<file path="src/rtl/sdram_frame_arbiter.sv">
// sdram_frame_arbiter
//   Arbitrates fixed-length SDRAM burst commands between the camera write
//   stream and the display read stream, and rotates the frame buffers
//   between the two streams.
//   Optional build macro: SDRAM_TRIPLE_BUF_EN selects three rotating buffers
//   instead of the default two, so the camera never overwrites a pending frame.
module sdram_frame_arbiter #(
   parameter int ADDR_W        = 24,
   parameter int LVL_W         = 10,
   parameter int FRAME_WORDS   = 307200,
   parameter int BURST_LEN     = 256,
   parameter int BUF_STRIDE    = 524288,
   parameter int RD_FIFO_DEPTH = 512,
   parameter int RD_URGENT     = 64
) (
   input  logic              clk,
   input  logic              rst_n,
   input  logic              wr_frame_start,
   input  logic [LVL_W-1:0]  wr_fifo_level,
   input  logic              rd_frame_start,
   input  logic [LVL_W-1:0]  rd_fifo_level,
   output logic              cmd_valid,
   input  logic              cmd_ready,
   output logic              cmd_write,
   output logic [ADDR_W-1:0] cmd_addr,
   input  logic              burst_done,
   output logic [1:0]        wr_buf,
   output logic [1:0]        rd_buf,
   output logic              frame_overrun
);

   localparam logic [ADDR_W-1:0] FRAME_A   = ADDR_W'(FRAME_WORDS);
   localparam logic [ADDR_W-1:0] BURST_A   = ADDR_W'(BURST_LEN);
   localparam logic [ADDR_W-1:0] STRIDE_A  = ADDR_W'(BUF_STRIDE);
   localparam logic [31:0]       BURST_U   = 32'(BURST_LEN);
   localparam logic [31:0]       RD_ROOM_U = 32'(RD_FIFO_DEPTH - BURST_LEN);
   localparam logic [31:0]       URGENT_U  = 32'(RD_URGENT);

   typedef enum logic [1:0] {IDLE, ISSUE, WAIT} state_t;

   state_t            state, state_d;
   logic              cmd_valid_d, cmd_write_d, frame_overrun_d;
   logic [ADDR_W-1:0] cmd_addr_d;
   logic [ADDR_W-1:0] wr_ptr, wr_ptr_d, rd_ptr, rd_ptr_d;
   logic              wr_active, wr_active_d, rd_active, rd_active_d;
   logic              last_grant_wr, last_grant_wr_d;
   logic [1:0]        ready_buf, ready_buf_d, wr_buf_d, rd_buf_d;
   logic              ready_valid, ready_valid_d;
   logic              promote;
   logic              wr_elig, rd_elig, rd_urgent, grant_wr, grant_rd;
   logic [31:0]       wr_lvl_u, rd_lvl_u;

   // Burst start address inside a buffer, truncated to the address width.
   function automatic logic [ADDR_W-1:0] burst_addr(input logic [1:0] b,
                                                    input logic [ADDR_W-1:0] p);
      return ADDR_W'(b) * STRIDE_A + p;
   endfunction

`ifdef SDRAM_TRIPLE_BUF_EN
   // Free buffer for the camera: neither scanned nor pending. When the reader
   // has just taken the pending frame, step to the buffer after it.
   function automatic logic [1:0] pick_wr_buf(input logic [1:0] rd_b,
                                              input logic [1:0] rdy_b);
      if (rd_b != rdy_b) return 2'd3 - rd_b - rdy_b;
      return (rd_b == 2'd2) ? 2'd0 : rd_b + 2'd1;
   endfunction
`endif

   assign wr_lvl_u  = 32'(wr_fifo_level);
   assign rd_lvl_u  = 32'(rd_fifo_level);
   assign wr_elig   = wr_active && (wr_ptr < FRAME_A) && (wr_lvl_u >= BURST_U);
   assign rd_elig   = rd_active && (rd_ptr < FRAME_A) && (rd_lvl_u <= RD_ROOM_U);
   assign rd_urgent = rd_elig && (rd_lvl_u < URGENT_U);
   // Urgent reads win outright; otherwise alternate, falling back to whoever is eligible.
   assign grant_rd  = rd_urgent || (rd_elig && (!wr_elig || last_grant_wr));
   assign grant_wr  = wr_elig && !grant_rd;

   // Next-state, command and frame-rotation logic.
   always_comb begin
      state_d         = state;
      cmd_valid_d     = cmd_valid;
      cmd_write_d     = cmd_write;
      cmd_addr_d      = cmd_addr;
      last_grant_wr_d = last_grant_wr;
      wr_ptr_d        = wr_ptr;
      rd_ptr_d        = rd_ptr;
      wr_active_d     = wr_active;
      rd_active_d     = rd_active;
      ready_buf_d     = ready_buf;
      ready_valid_d   = ready_valid;
      rd_buf_d        = rd_buf;
      wr_buf_d        = wr_buf;
      frame_overrun_d = 1'b0;
      promote         = 1'b0;

      case (state)
         IDLE: begin
            if (grant_rd || grant_wr) begin
               cmd_valid_d     = 1'b1;
               cmd_write_d     = grant_wr;
               cmd_addr_d      = grant_wr ? burst_addr(wr_buf, wr_ptr)
                                          : burst_addr(rd_buf, rd_ptr);
               last_grant_wr_d = grant_wr;
               state_d         = ISSUE;
            end
         end
         ISSUE: begin
            if (cmd_ready) begin
               cmd_valid_d = 1'b0;
               if (cmd_write) wr_ptr_d = wr_ptr + BURST_A;
               else           rd_ptr_d = rd_ptr + BURST_A;
               state_d = WAIT;
            end
         end
         WAIT: begin
            if (burst_done) state_d = IDLE;
         end
         default: state_d = IDLE;
      endcase

      // Frame boundaries override any pointer advance in the same cycle.
      if (wr_frame_start) begin
         if (wr_ptr == FRAME_A) begin
            ready_buf_d   = wr_buf;
            ready_valid_d = 1'b1;
            promote       = 1'b1;
         end else if (wr_active) begin
            frame_overrun_d = 1'b1;
         end
         wr_active_d = 1'b1;
         wr_ptr_d    = '0;
      end

      // Reader sees a promotion made in this same cycle.
      if (rd_frame_start) begin
         if (ready_valid_d) begin
            rd_buf_d      = ready_buf_d;
            ready_valid_d = 1'b0;
         end
         rd_active_d = 1'b1;
         rd_ptr_d    = '0;
      end

`ifdef SDRAM_TRIPLE_BUF_EN
      if (promote) wr_buf_d = pick_wr_buf(rd_buf_d, ready_buf_d);
`else
      // Two buffers: the camera always owns the buffer the display is not scanning.
      if (promote || rd_frame_start) wr_buf_d = {1'b0, ~rd_buf_d[0]};
`endif
   end

   // State and output registers with synchronous active-low reset.
   always_ff @(posedge clk) begin
      if (!rst_n) begin
         state         <= IDLE;
         cmd_valid     <= 1'b0;
         cmd_write     <= 1'b0;
         cmd_addr      <= '0;
         frame_overrun <= 1'b0;
         last_grant_wr <= 1'b0;
         wr_ptr        <= '0;
         rd_ptr        <= '0;
         wr_active     <= 1'b0;
         rd_active     <= 1'b0;
         ready_buf     <= 2'd0;
         ready_valid   <= 1'b0;
         rd_buf        <= 2'd0;
         wr_buf        <= 2'd1;
      end else begin
         state         <= state_d;
         cmd_valid     <= cmd_valid_d;
         cmd_write     <= cmd_write_d;
         cmd_addr      <= cmd_addr_d;
         frame_overrun <= frame_overrun_d;
         last_grant_wr <= last_grant_wr_d;
         wr_ptr        <= wr_ptr_d;
         rd_ptr        <= rd_ptr_d;
         wr_active     <= wr_active_d;
         rd_active     <= rd_active_d;
         ready_buf     <= ready_buf_d;
         ready_valid   <= ready_valid_d;
         rd_buf        <= rd_buf_d;
         wr_buf        <= wr_buf_d;
      end
   end

endmodule

</file>
<file path="config.mk">
export PLATFORM = ihp-sg13g2
export DESIGN_NAME = sdram_frame_arbiter
export DESIGN_NICKNAME = d
export VERILOG_FILES = /design/src/rtl/sdram_frame_arbiter.sv
export SDC_FILE = /design/constraint.sdc
export NUM_CORES = 1
export LEC_CHECK = 0
export BUFFER_PORTS_ARGS = -buffer_cell sg13g2_buf_2
export CAP_MARGIN = 20
export CORE_MARGIN = 25
export CORE_UTILIZATION = 49
export CTS_BUF_LIST = sg13g2_buf_2
export DETAILED_ROUTE_END_ITERATION = 8
export PLACE_DENSITY = 0.77
export RECOVER_POWER = 50
export SLEW_MARGIN = 40
export SYNTH_ARGS = -nofsm -noshare
export SYNTH_HDL_FRONTEND = slang
export SYNTH_SLANG_ARGS = --single-unit
</file>
<file path="constraint.sdc">
create_clock -name clk -period 4.5 [get_ports clk]
set_clock_uncertainty 0.15 [all_clocks]
set_input_delay 0.675 -clock clk [delete_from_list [all_inputs] [get_ports clk]]
set_output_delay 0.675 -clock clk [all_outputs]
set_load 0.05 [all_outputs]
</file>
Word-level counts from Yosys, hierarchy flattened
Index checks and enable logic that the tools add are counted.
{ "op_classes": {"reduce_logical": 24, "eq_ne": 6, "addsub": 4, "n_mux": 17, "bitwise_logic": 4, "magnitude_cmp": 5} }
{ "ops": {"columns": ["operator", "count"], "rows": [
  ["24-bit by 9-bit adder with 24-bit output, second input constant", 2],
  ["24-bit by 19-bit less-than comparator with 1-bit output, second input constant", 2],
  ["20-bit by 24-bit adder with 24-bit output", 1],
  ["21-bit by 24-bit adder with 24-bit output", 1],
  ["24-bit by 19-bit equality test with 1-bit output, second input constant", 1],
  ["24-bit two-way mux", 1],
  ["3-bit AND reduction", 4],
  ["10-bit by 9-bit >= comparator with 1-bit output, second input constant", 1],
  ["10-bit by 9-bit <= comparator with 1-bit output, second input constant", 1],
  ["10-bit by 7-bit less-than comparator with 1-bit output, second input constant", 1],
  ["2-bit two-way mux", 5],
  ["1-bit two-way mux", 9],
  ["1-bit logical AND", 7],
  ["2-bit != test, second input constant", 3],
  ["2-bit one-hot mux with 3 select lines", 1],
  ["1-bit logical OR", 4],
  ["1-bit inverter", 4],
  ["2-bit AND reduction", 2],
  ["2-bit OR reduction", 2],
  ["3-bit OR reduction", 1],
  ["2-bit by 1-bit equality test with 1-bit output, second input constant", 1],
  ["2-bit equality test, second input constant", 1],
  ["1-bit logical NOT", 2],
  ["2-bit logical NOT", 1],
  ["2 further kinds", 2]
]} }
{ "word_totals": {"inputBits": 26, "regBits": 85, "wordCells": 74, "output_inout_bits": 31} }

Depth between registers and ports, before layout
Gate-level depths: netlist (run 1).
{ "logic_depth": {"depth_word": 12, "ltp_mapped": 8} }

Least setup slack after synthesis (run 1)
OpenSTA, ideal clock, no wires.
{ "synth_path": {"kind": "input to register", "start": "input port cmd_ready", "end": "register wr_ptr[23]", "setup_time_ns": 0.122, "slack_ns": 2.592, "stages": 7, "t_arrival_ns": 1.636, "path_buffers": 1, "required_time_ns": 4.228, "path_cell_list": "nand3b_1 buf_4 nor4_2 and4_2 nand4_1 xor2_1 nor2_1"} }
{ "synth_between": {"elab_chain_cells": 1} }
{ "synth_lines": {"columns": ["element", "line", "source"], "rows": [
  ["start, declared", "23", "input logic cmd_ready,"],
  ["3-bit AND reduction (no source line)", null, null],
  ["end signal, assigned", "176", "wr_ptr <= wr_ptr_d;"],
  ["end, declared", "44", "logic [ADDR_W-1:0] wr_ptr, wr_ptr_d, rd_ptr, rd_ptr_d;"]
]} }
Every way passes these cells.
A chain may end at the register's enable or synchronous reset.

Final worst setup path (run 1)
Ends and elaborated chain as after synthesis.

==> results of run 1 <==
==> Yosys cell counts <==
cell type   n
nor4_1      3
and3_1      9
buf_1      17
mux2_1      2
buf_2       2
xor2_1     20
nor2_1     42
inv_1      21
a221oi_1    2
xnor2_1    15
nor4_2      1
and2_1      7
and4_2      1
nand3_1    11
o21ai_1    21
or4_1       2
buf_4       1
a21o_1      1
tiehi       1
nor2b_1     3
nand4_1    10
nand2_1    26
a22oi_1    12
nor3_2      1
dfrbpq_1   61
or2_1       3
and4_1      4
nand2b_1    4
a21oi_1    12
nand3b_1    1
nor3_1      5
tielo       1
==> worst paths after layout <==
| path | depth (start not counted) | from | to | slack, ns |
|---|---|---|---|---|
| worst max-delay path | 7 | cmd_ready | wr_ptr[23]$_SDFFE_PP0P_ | 2.23 |
| worst min register to register | 1 | cmd_addr[22]$_SDFFE_PN0P_ | cmd_addr[22]$_SDFFE_PN0P_ | 0.13 |
| worst min-delay path | 1 | cmd_addr[22]$_SDFFE_PN0P_ | cmd_addr[22]$_SDFFE_PN0P_ | 0.13 |
| worst max register to register | 6 | state[1]$_SDFFE_PN0P_ | wr_ptr[23]$_SDFFE_PP0P_ | 2.43 |
==> registers in the layout (all words and copies together), names as in the netlist <==
register / flops
cmd_addr: 16
cmd_valid: 1
frame_overrun: 1
last_grant_wr: 1
rd_active: 1
rd_buf: 2
rd_ptr: 16
ready_buf: 2
ready_valid: 1
state: 2
wr_active: 1
wr_buf: 1
wr_ptr: 16
==> power breakdown <==
group	switching (mW)	internal (mW)
sequential	0.00285	0.734
combinational	0.0368	0.0114
clock	0.118	0.0750
==> per-stage QoR <==
stage | instance area (sq um) | total power, mW | utilization | hold slack (ns)
2_1_floorplan | 5990 | 0.784 | - | 0.122
4_1_cts | 6430 | 0.986 | 0.599 | 0.140
3_5_place_dp | 6260 | 0.797 | 0.583 | 0.124
6_report | 6370 | 0.979 | 0.594 | 0.134
3_3_place_gp | 6260 | 0.796 | 0.583 | 0.117
5_1_grt | 6370 | 1.01 | 0.594 | 0.160
==> worst max-delay path, cell delays in order <==
cell      delay [ns]
buf_1           0.06
nand3b_1        0.32
nor4_1          0.56
and4_2          0.35
nand4_1         0.15
xor2_1          0.13
nor2_1          0.06
==> metal layers <==
layer   part of all wire  up-vias  global-route usage
Metal1                 -     1285                   -
Metal4             0.028        2                   0
Metal5            0.0018        -                   0
Metal2              0.56      999               0.153
Metal3              0.41       38              0.0867
==> layout make-up <==
| type | count | area [sq um] |
|---|---|---|
| clock buffers | 17 | 154 |
| clock inverters | 3 | 16.3 |
| fillers | 605 | 4360 |
| inverters | 21 | 114 |
| multi-input cells | 218 | 2210 |
| flip-flops and latches | 61 | 2990 |
| tie cells | 70 | 508 |
| repair buffers | 49 | 381 |
==> kinds of logic after synthesis <==
logic type | Yosys count | share of synthesized area
muxes | 2 | 0.00661
buffers and inverters | 41 | 0.0492
other | 2 | 0.00264
DFF | 61 | 0.544
AOI/OAI and AO/OA | 48 | 0.0858
xor gates and xnor gates | 35 | 0.0925
and+or+nand+nor | 133 | 0.219
==> reports/results.ini, run 1 <==
[outcome]
outcome=complete, but fails checks
violations=fanout limit

[finish]
layout-drive-gt1-share=0.0752
finalNetCount=464
stdcell_count=439
final_cell_mix=dfrbpq_1 (61), tiehi (61), nor2_1 (42)
antenna_cells=0
area_growth_pct=16.0

[clock_tree]
worstSkewPairLatency_ns=0.31
cts_tree=built
cts_made_buffers=17
htree_num_levels=4
ctsHoldBuffers=0
cts_root_buffer=buf_2
clk_pin_slew_ns=0.05
cts-resized-gates=0
clock_sinks=61
postCtsSetupRepairBufs=0
cts.path.max_buffers=2

[routing]
drt_wl_total_microns=9740
vias=2324
wl_metal2_microns=5440
wl_metal4_microns=272
detail_route.first_pass.iterations=4
wl_per_cell_microns=22.2
drtIter0Drc=196
wl_metal3_microns=4010
routed_via_density=5.29
antenna_left=0
drc=0

[die]
dieArea_sq_um=24300
fp.dieW_microns=156
num_io_pins=57
num_rows=27
core_area_sq_um=10700
taps=0
die_h_microns=156
initial_core_util=0.512

[power_and_ir_drop]
p_leak_nw=287
ir_drop_v=0.00170
powerDensity_nw_per_um2=154

[global_routing]
grt_pass1_vias=2503
grt_max_degree=17
grt_pass1_wl_microns=15600
grt_overflow=0
grtUsageTotal=0.0580
antenna_found_initial=0

[timing]
tightest_slew_ns=0.566
setup_violations=0
fin_ws_ns=2.23
fmax_mhz=440
slew_headroom=0.774
hold_viol_final=0
period_needed_ns=2.27
tns_ns=0
drv_fanout=1
rsz0062_at_grt=false
drv_slew=0
period_share=0.504

[placed_design]
place_congestion=0.498
portBuffers=39
dp_slack_ns=2.16
dp_cells=419
dp_hpwl_microns=7750

[setup_path]
cp_data_required_time_ns=4.54
arrival_ns=2.31
crit_type=input port to flip-flop
path_max_fanout=7
end_kind=flip-flop
start_kind=input port

[min_path]
hold_class=flip-flop to flip-flop

[synth]
synth_top_area_share=0.544
ys_seq_area_frac=0.544
synth_area_leaders=dfrbpq_1 (54%), nor2_1 (5.6%), xor2_1 (5.3%)
syn_inst=322
synth_cell_types=32
synth_top_area_cell=dfrbpq_1
ys_ff_latch=61
yosysWarnings=1
syn_avg_cell_area_sq_um=17.1
netlist_area_sq_um=5490

[job]
max_cap_viol_count=0

Power figures use the tool's default switching activity.
==> run 2: changes to the inputs <==
- PLACE_DENSITY: 0.77 -> 0.8
- clock period: 4.5 -> 2 ns (I/O delays scaled with it)
==> run 2 against run 1 <==
  * The run still ends with fanout limit unresolved
  * Hold slack worse by 0.060 ns
  * Setup slack got worse by 2.0 ns
  * Sequential power is 130% higher
  * Critical path depth up 1
  * First-iteration DRC count shrank 8.2%
  * Utilization is 1.0 points higher
  * Routed wire length is 1.0% higher
  * Die area stayed put
  * Critical path type unchanged
  * Critical endpoint unchanged
  * Largest cell class unchanged
  * Largest power group unchanged
==> reports/results.ini, run 2 (synthesis results as in run 1) <==
[outcome]
outcome=complete, but fails checks
violations=fanout limit

[setup_path]
crit_path_top_delay_cell=dlygate4sd3_1
crit_type=input port to flip-flop
cp_data_required_time_ns=2.04
cpPeakStageDelay_ns=0.34
worstPathBufferInverterCount=2
cpLargestDelayFamily=simple AND/OR/NAND/NOR gates
arrival_ns=1.82
end_kind=flip-flop
path_max_fanout=5
worstPathCellList=dlygate4sd3_1 -> buf_1 -> nand3b_1 -> nor4_2 -> and4_1 -> nand4_1 -> xor2_1 -> nor2_1
start_kind=input port

[global_routing]
grt_pass1_wl_microns=15700
grt_pass1_vias=2452
grtUsageTotal=0.0585
antenna_found_initial=0
grt_max_degree=17
grt_overflow=0

[min_path]
hold_class=input port to flip-flop

[clock_tree]
clk_pin_slew_ns=0.05
cts_made_buffers=17
cts_tree=built
cts.path.max_buffers=2
cts_root_buffer=buf_2
clock_sinks=61
worstSkewPairLatency_ns=0.32
htree_num_levels=4

[placed_design]
dp_slack_ns=0.213
dp_hpwl_microns=7790
placed_area_sq_um=6290
dp_cells=423
portBuffers=39
place_congestion=0.487

[finish]
stdcell_count=447
layout-drive-gt1-share=0.0783
finalNetCount=472
fillers=628
antenna_cells=0
regArea_sq_um=2990
final_cell_mix=dfrbpq_1 (61), tiehi (61), nor2_1 (42)
multi_input_area_sq_um=2220
largestRegisters=cmd_addr x16, rd_ptr x16, wr_ptr x16
design_area_sq_um=6480
utilization=0.604
area_growth_pct=17.9

[power_and_ir_drop]
power.total_mw=2.21
powerDensity_nw_per_um2=341
p_leak_nw=277
ir_drop_v=0.00462

[die]
dieArea_sq_um=24300
num_io_pins=57
taps=0
core_area_sq_um=10700
num_rows=27
die_h_microns=156
initial_core_util=0.512
fp.dieW_microns=156

[timing]
tightest_slew_ns=0.320
tns_ns=0
slew_headroom=0.872
fmax_mhz=563
setup_violations=0
timing.hold.ws_ns=0.0744
rsz0062_at_grt=false
hold_viol_final=0
fin_ws_ns=0.224
drv_slew=0
period_needed_ns=1.78
drv_fanout=1
period_share=0.888

[job]
max_cap_viol_count=0

[routing]
wl_metal2_microns=5460
detail_route.first_pass.iterations=4
wl_per_cell_microns=22.0
antenna_left=0
drc=0
drt_wl_total_microns=9840
wl_metal3_microns=4070
vias=2417
wl_metal4_microns=312
drtIter0Drc=180
routed_via_density=5.41

[run 2: worst paths after layout]
kind,slack [ns],start,endpoint,cells after the start
min reg2reg,0.13,cmd_addr[21]$_SDFFE_PN0P_,cmd_addr[21]$_SDFFE_PN0P_,1
max reg2reg,0.32,wr_ptr[20]$_SDFFE_PP0P_,cmd_addr[14]$_SDFFE_PN0P_,7
min,0.07,rd_frame_start,rd_active$_SDFFE_PN0P_,3
max,0.22,cmd_ready,wr_ptr[23]$_SDFFE_PP0P_,8
[run 2: repair_timing]
item                                   4_1_cts  5_1_grt
resized for setup                            0        0
setup buffers                                0        0
hold buffers                                 0        4
endpoints found under the hold margin        0        6
[run 2: layout make-up]
class,instances,area share
Clock inverter,3,0.00252
Sequential cell,61,0.461
Clock buffer,17,0.0238
Tie cell,70,0.0784
Inverter,21,0.0176
Multi-Input combinational cell,218,0.342
Timing Repair Buffer,57,0.0739
[run 2: worst reg2reg max path: stages, from the launching register on]
cell,delay [ns]
dfrbpq_1,0.23
nor4_1,0.19
nor2b_1,0.25
nand4_1,0.15
a21oi_1,0.17
buf_1,0.21
a22oi_1,0.14
o21ai_1,0.06
[run 2: power by group]
| part | internal (mW) | total [mW] | switching, mW |
|---|---|---|---|
| clock network | 0.169 | 0.436 | 0.267 |
| logic | 0.0308 | 0.116 | 0.0847 |
| registers | 1.65 | 1.66 | 0.00625 |
[run 2: layer usage]
metal	up-vias	share of wire	global-route usage
Metal1	1302	-	-
Metal4	0	0.032	0
Metal3	53	0.41	0.0853
Metal5	-	0	0
Metal2	1062	0.55	0.157
==> run 3: changes to the inputs <==
- CTS_BUF_LIST: sg13g2_buf_2 -> unset
==> run 3 against run 2 <==
  * The flow still finishes with violations (fanout limit)
  * Final area increased by 2.5%
  * Hold slack got worse by 0.043 ns
  * First-iteration DRC count decreased by 16%
  * Sequential power about the same
  * Via count decreased by 1.9%
  * Register-to-register slack about the same
  * Utilization increased by 1.5 points
  * Combinational power decreased by 4%
  * Clock power increased by 120%
  * Final cell count decreased by 0.89%
  * Critical path type is now flip-flop to flip-flop
==> reports/results.ini, run 3 (synthesis results as in run 1) <==
[global_routing]
grt_pass1_vias=2467
grt_max_degree=17
grtUsageTotal=0.0585
grt_pass1_wl_microns=15700
antenna_found_initial=0
grt_overflow=0

[setup_path]
arrival_ns=1.73
cp_data_required_time_ns=2.05
path_max_fanout=5
worstPathCellList=nand3b_1 -> nor4_1 -> and4_1 -> nand4_1 -> xor2_1 -> nor2_1
crit_type=flip-flop to flip-flop
crit_path_top_delay_cell=nor4_1
cpPeakStageDelay_ns=0.31
start_kind=flip-flop
end_kind=flip-flop

[timing]
fmax_mhz=595
drv_slew=0
hold_viol_final=0
drv_fanout=1
slew_headroom=0.872
rsz0062_at_grt=false
tightest_slew_ns=0.321
period_share=0.841
period_needed_ns=1.68
fin_ws_ns=0.318
setup_violations=0
tns_ns=0

[placed_design]
portBuffers=39
dp_slack_ns=0.213
dp_cells=423
place_congestion=0.487
dp_hpwl_microns=7790

[finish]
finalNetCount=468
final_cell_mix=dfrbpq_1 (61), tiehi (61), nor2_1 (42)
antenna_cells=0
layout-drive-gt1-share=0.0813
stdcell_count=443
area_growth_pct=20.9
largestRegisters=cmd_addr x16, rd_ptr x16, wr_ptr x16

[power_and_ir_drop]
power.total_mw=2.72
powerDensity_nw_per_um2=409
ir_drop_v=0.00704
p_leak_nw=275

[routing]
detail_route.first_pass.iterations=4
vias=2372
antenna_left=0
routed_via_density=5.35
drtIter0Drc=151
drc=0
wl_per_cell_microns=22.1
drt_wl_total_microns=9790

[die]
dieArea_sq_um=24300
fp.dieW_microns=156
taps=0
core_area_sq_um=10700
num_rows=27
num_io_pins=57
initial_core_util=0.512
die_h_microns=156

[clock_tree]
cts-resized-gates=0
postCtsSetupRepairBufs=0
ctsHoldBuffers=0
worstSkewPairLatency_ns=0.33
clock_sinks=61
cts.path.max_buffers=2
cts_tree=built
cts_root_buffer=buf_4
cts_made_buffers=17
htree_num_levels=4
clk_pin_slew_ns=0.03

[outcome]
outcome=complete, but fails checks
violations=fanout limit

[job]
max_cap_viol_count=0

[min_path]
hold_class=input port to flip-flop

[run 3: changes by cell type in the layout (fill, tap and decap cells not counted), sizes merged]
cell / before / now
dlygate4sd3: 4 / 0
[run 3: area by class of cell]
type	instances	area, sq um
fillers	607	4090
repair buffers	53	417
flip-flops and latches	61	2990
clock inverters	3	16.3
clock buffers	17	392
inverters	21	114
multi-input cells	218	2210
tie cells	70	508
[run 3: per-layer routing]
metal   routed length (microns)  GRT usage  vias to the layer above
Metal1                        -          -                     1299
Metal2                     5450      0.155                     1024
Metal3                     4060     0.0866                       49
Metal4                      276          0                        0
Metal5                        0          0                        -
[run 3: metrics by stage]
stage           util  hold slack [ns]  area, sq um
3_5_place_dp   0.586            0.120         6290
3_3_place_gp   0.586            0.117         6290
2_1_floorplan      -            0.122         5990
6_report       0.619           0.0310         6640
4_1_cts        0.624           0.0165         6700
5_1_grt        0.619          0.00386         6640
[run 3: critical path: cells and delay by family (launching register included)]
| kind | cells | cell delay [ns] |
|---|---|---|
| xor+xnor | 1 | 0.12 |
| flops | 1 | 0.20 |
| simple gates | 5 | 1.08 |
[run 3: power by group]
part	internal [mW]	switching, mW	total, mW
clock network	0.606	0.334	0.940
registers	1.66	0.00629	1.67
logic	0.0270	0.0841	0.111
[run 3: final timing paths]
check                                  from                        end  slack [ns]  cells after the start
setup / recovery      state[1]$_SDFFE_PN0P_    wr_ptr[23]$_SDFFE_PP0P_        0.32                      6
hold / removal               wr_frame_start   frame_overrun$_SDFF_PP0_        0.03                      2
setup reg to reg      state[1]$_SDFFE_PN0P_    wr_ptr[23]$_SDFFE_PP0P_        0.32                      6
hold reg to reg   cmd_addr[21]$_SDFFE_PN0P_  cmd_addr[21]$_SDFFE_PN0P_        0.13                      1
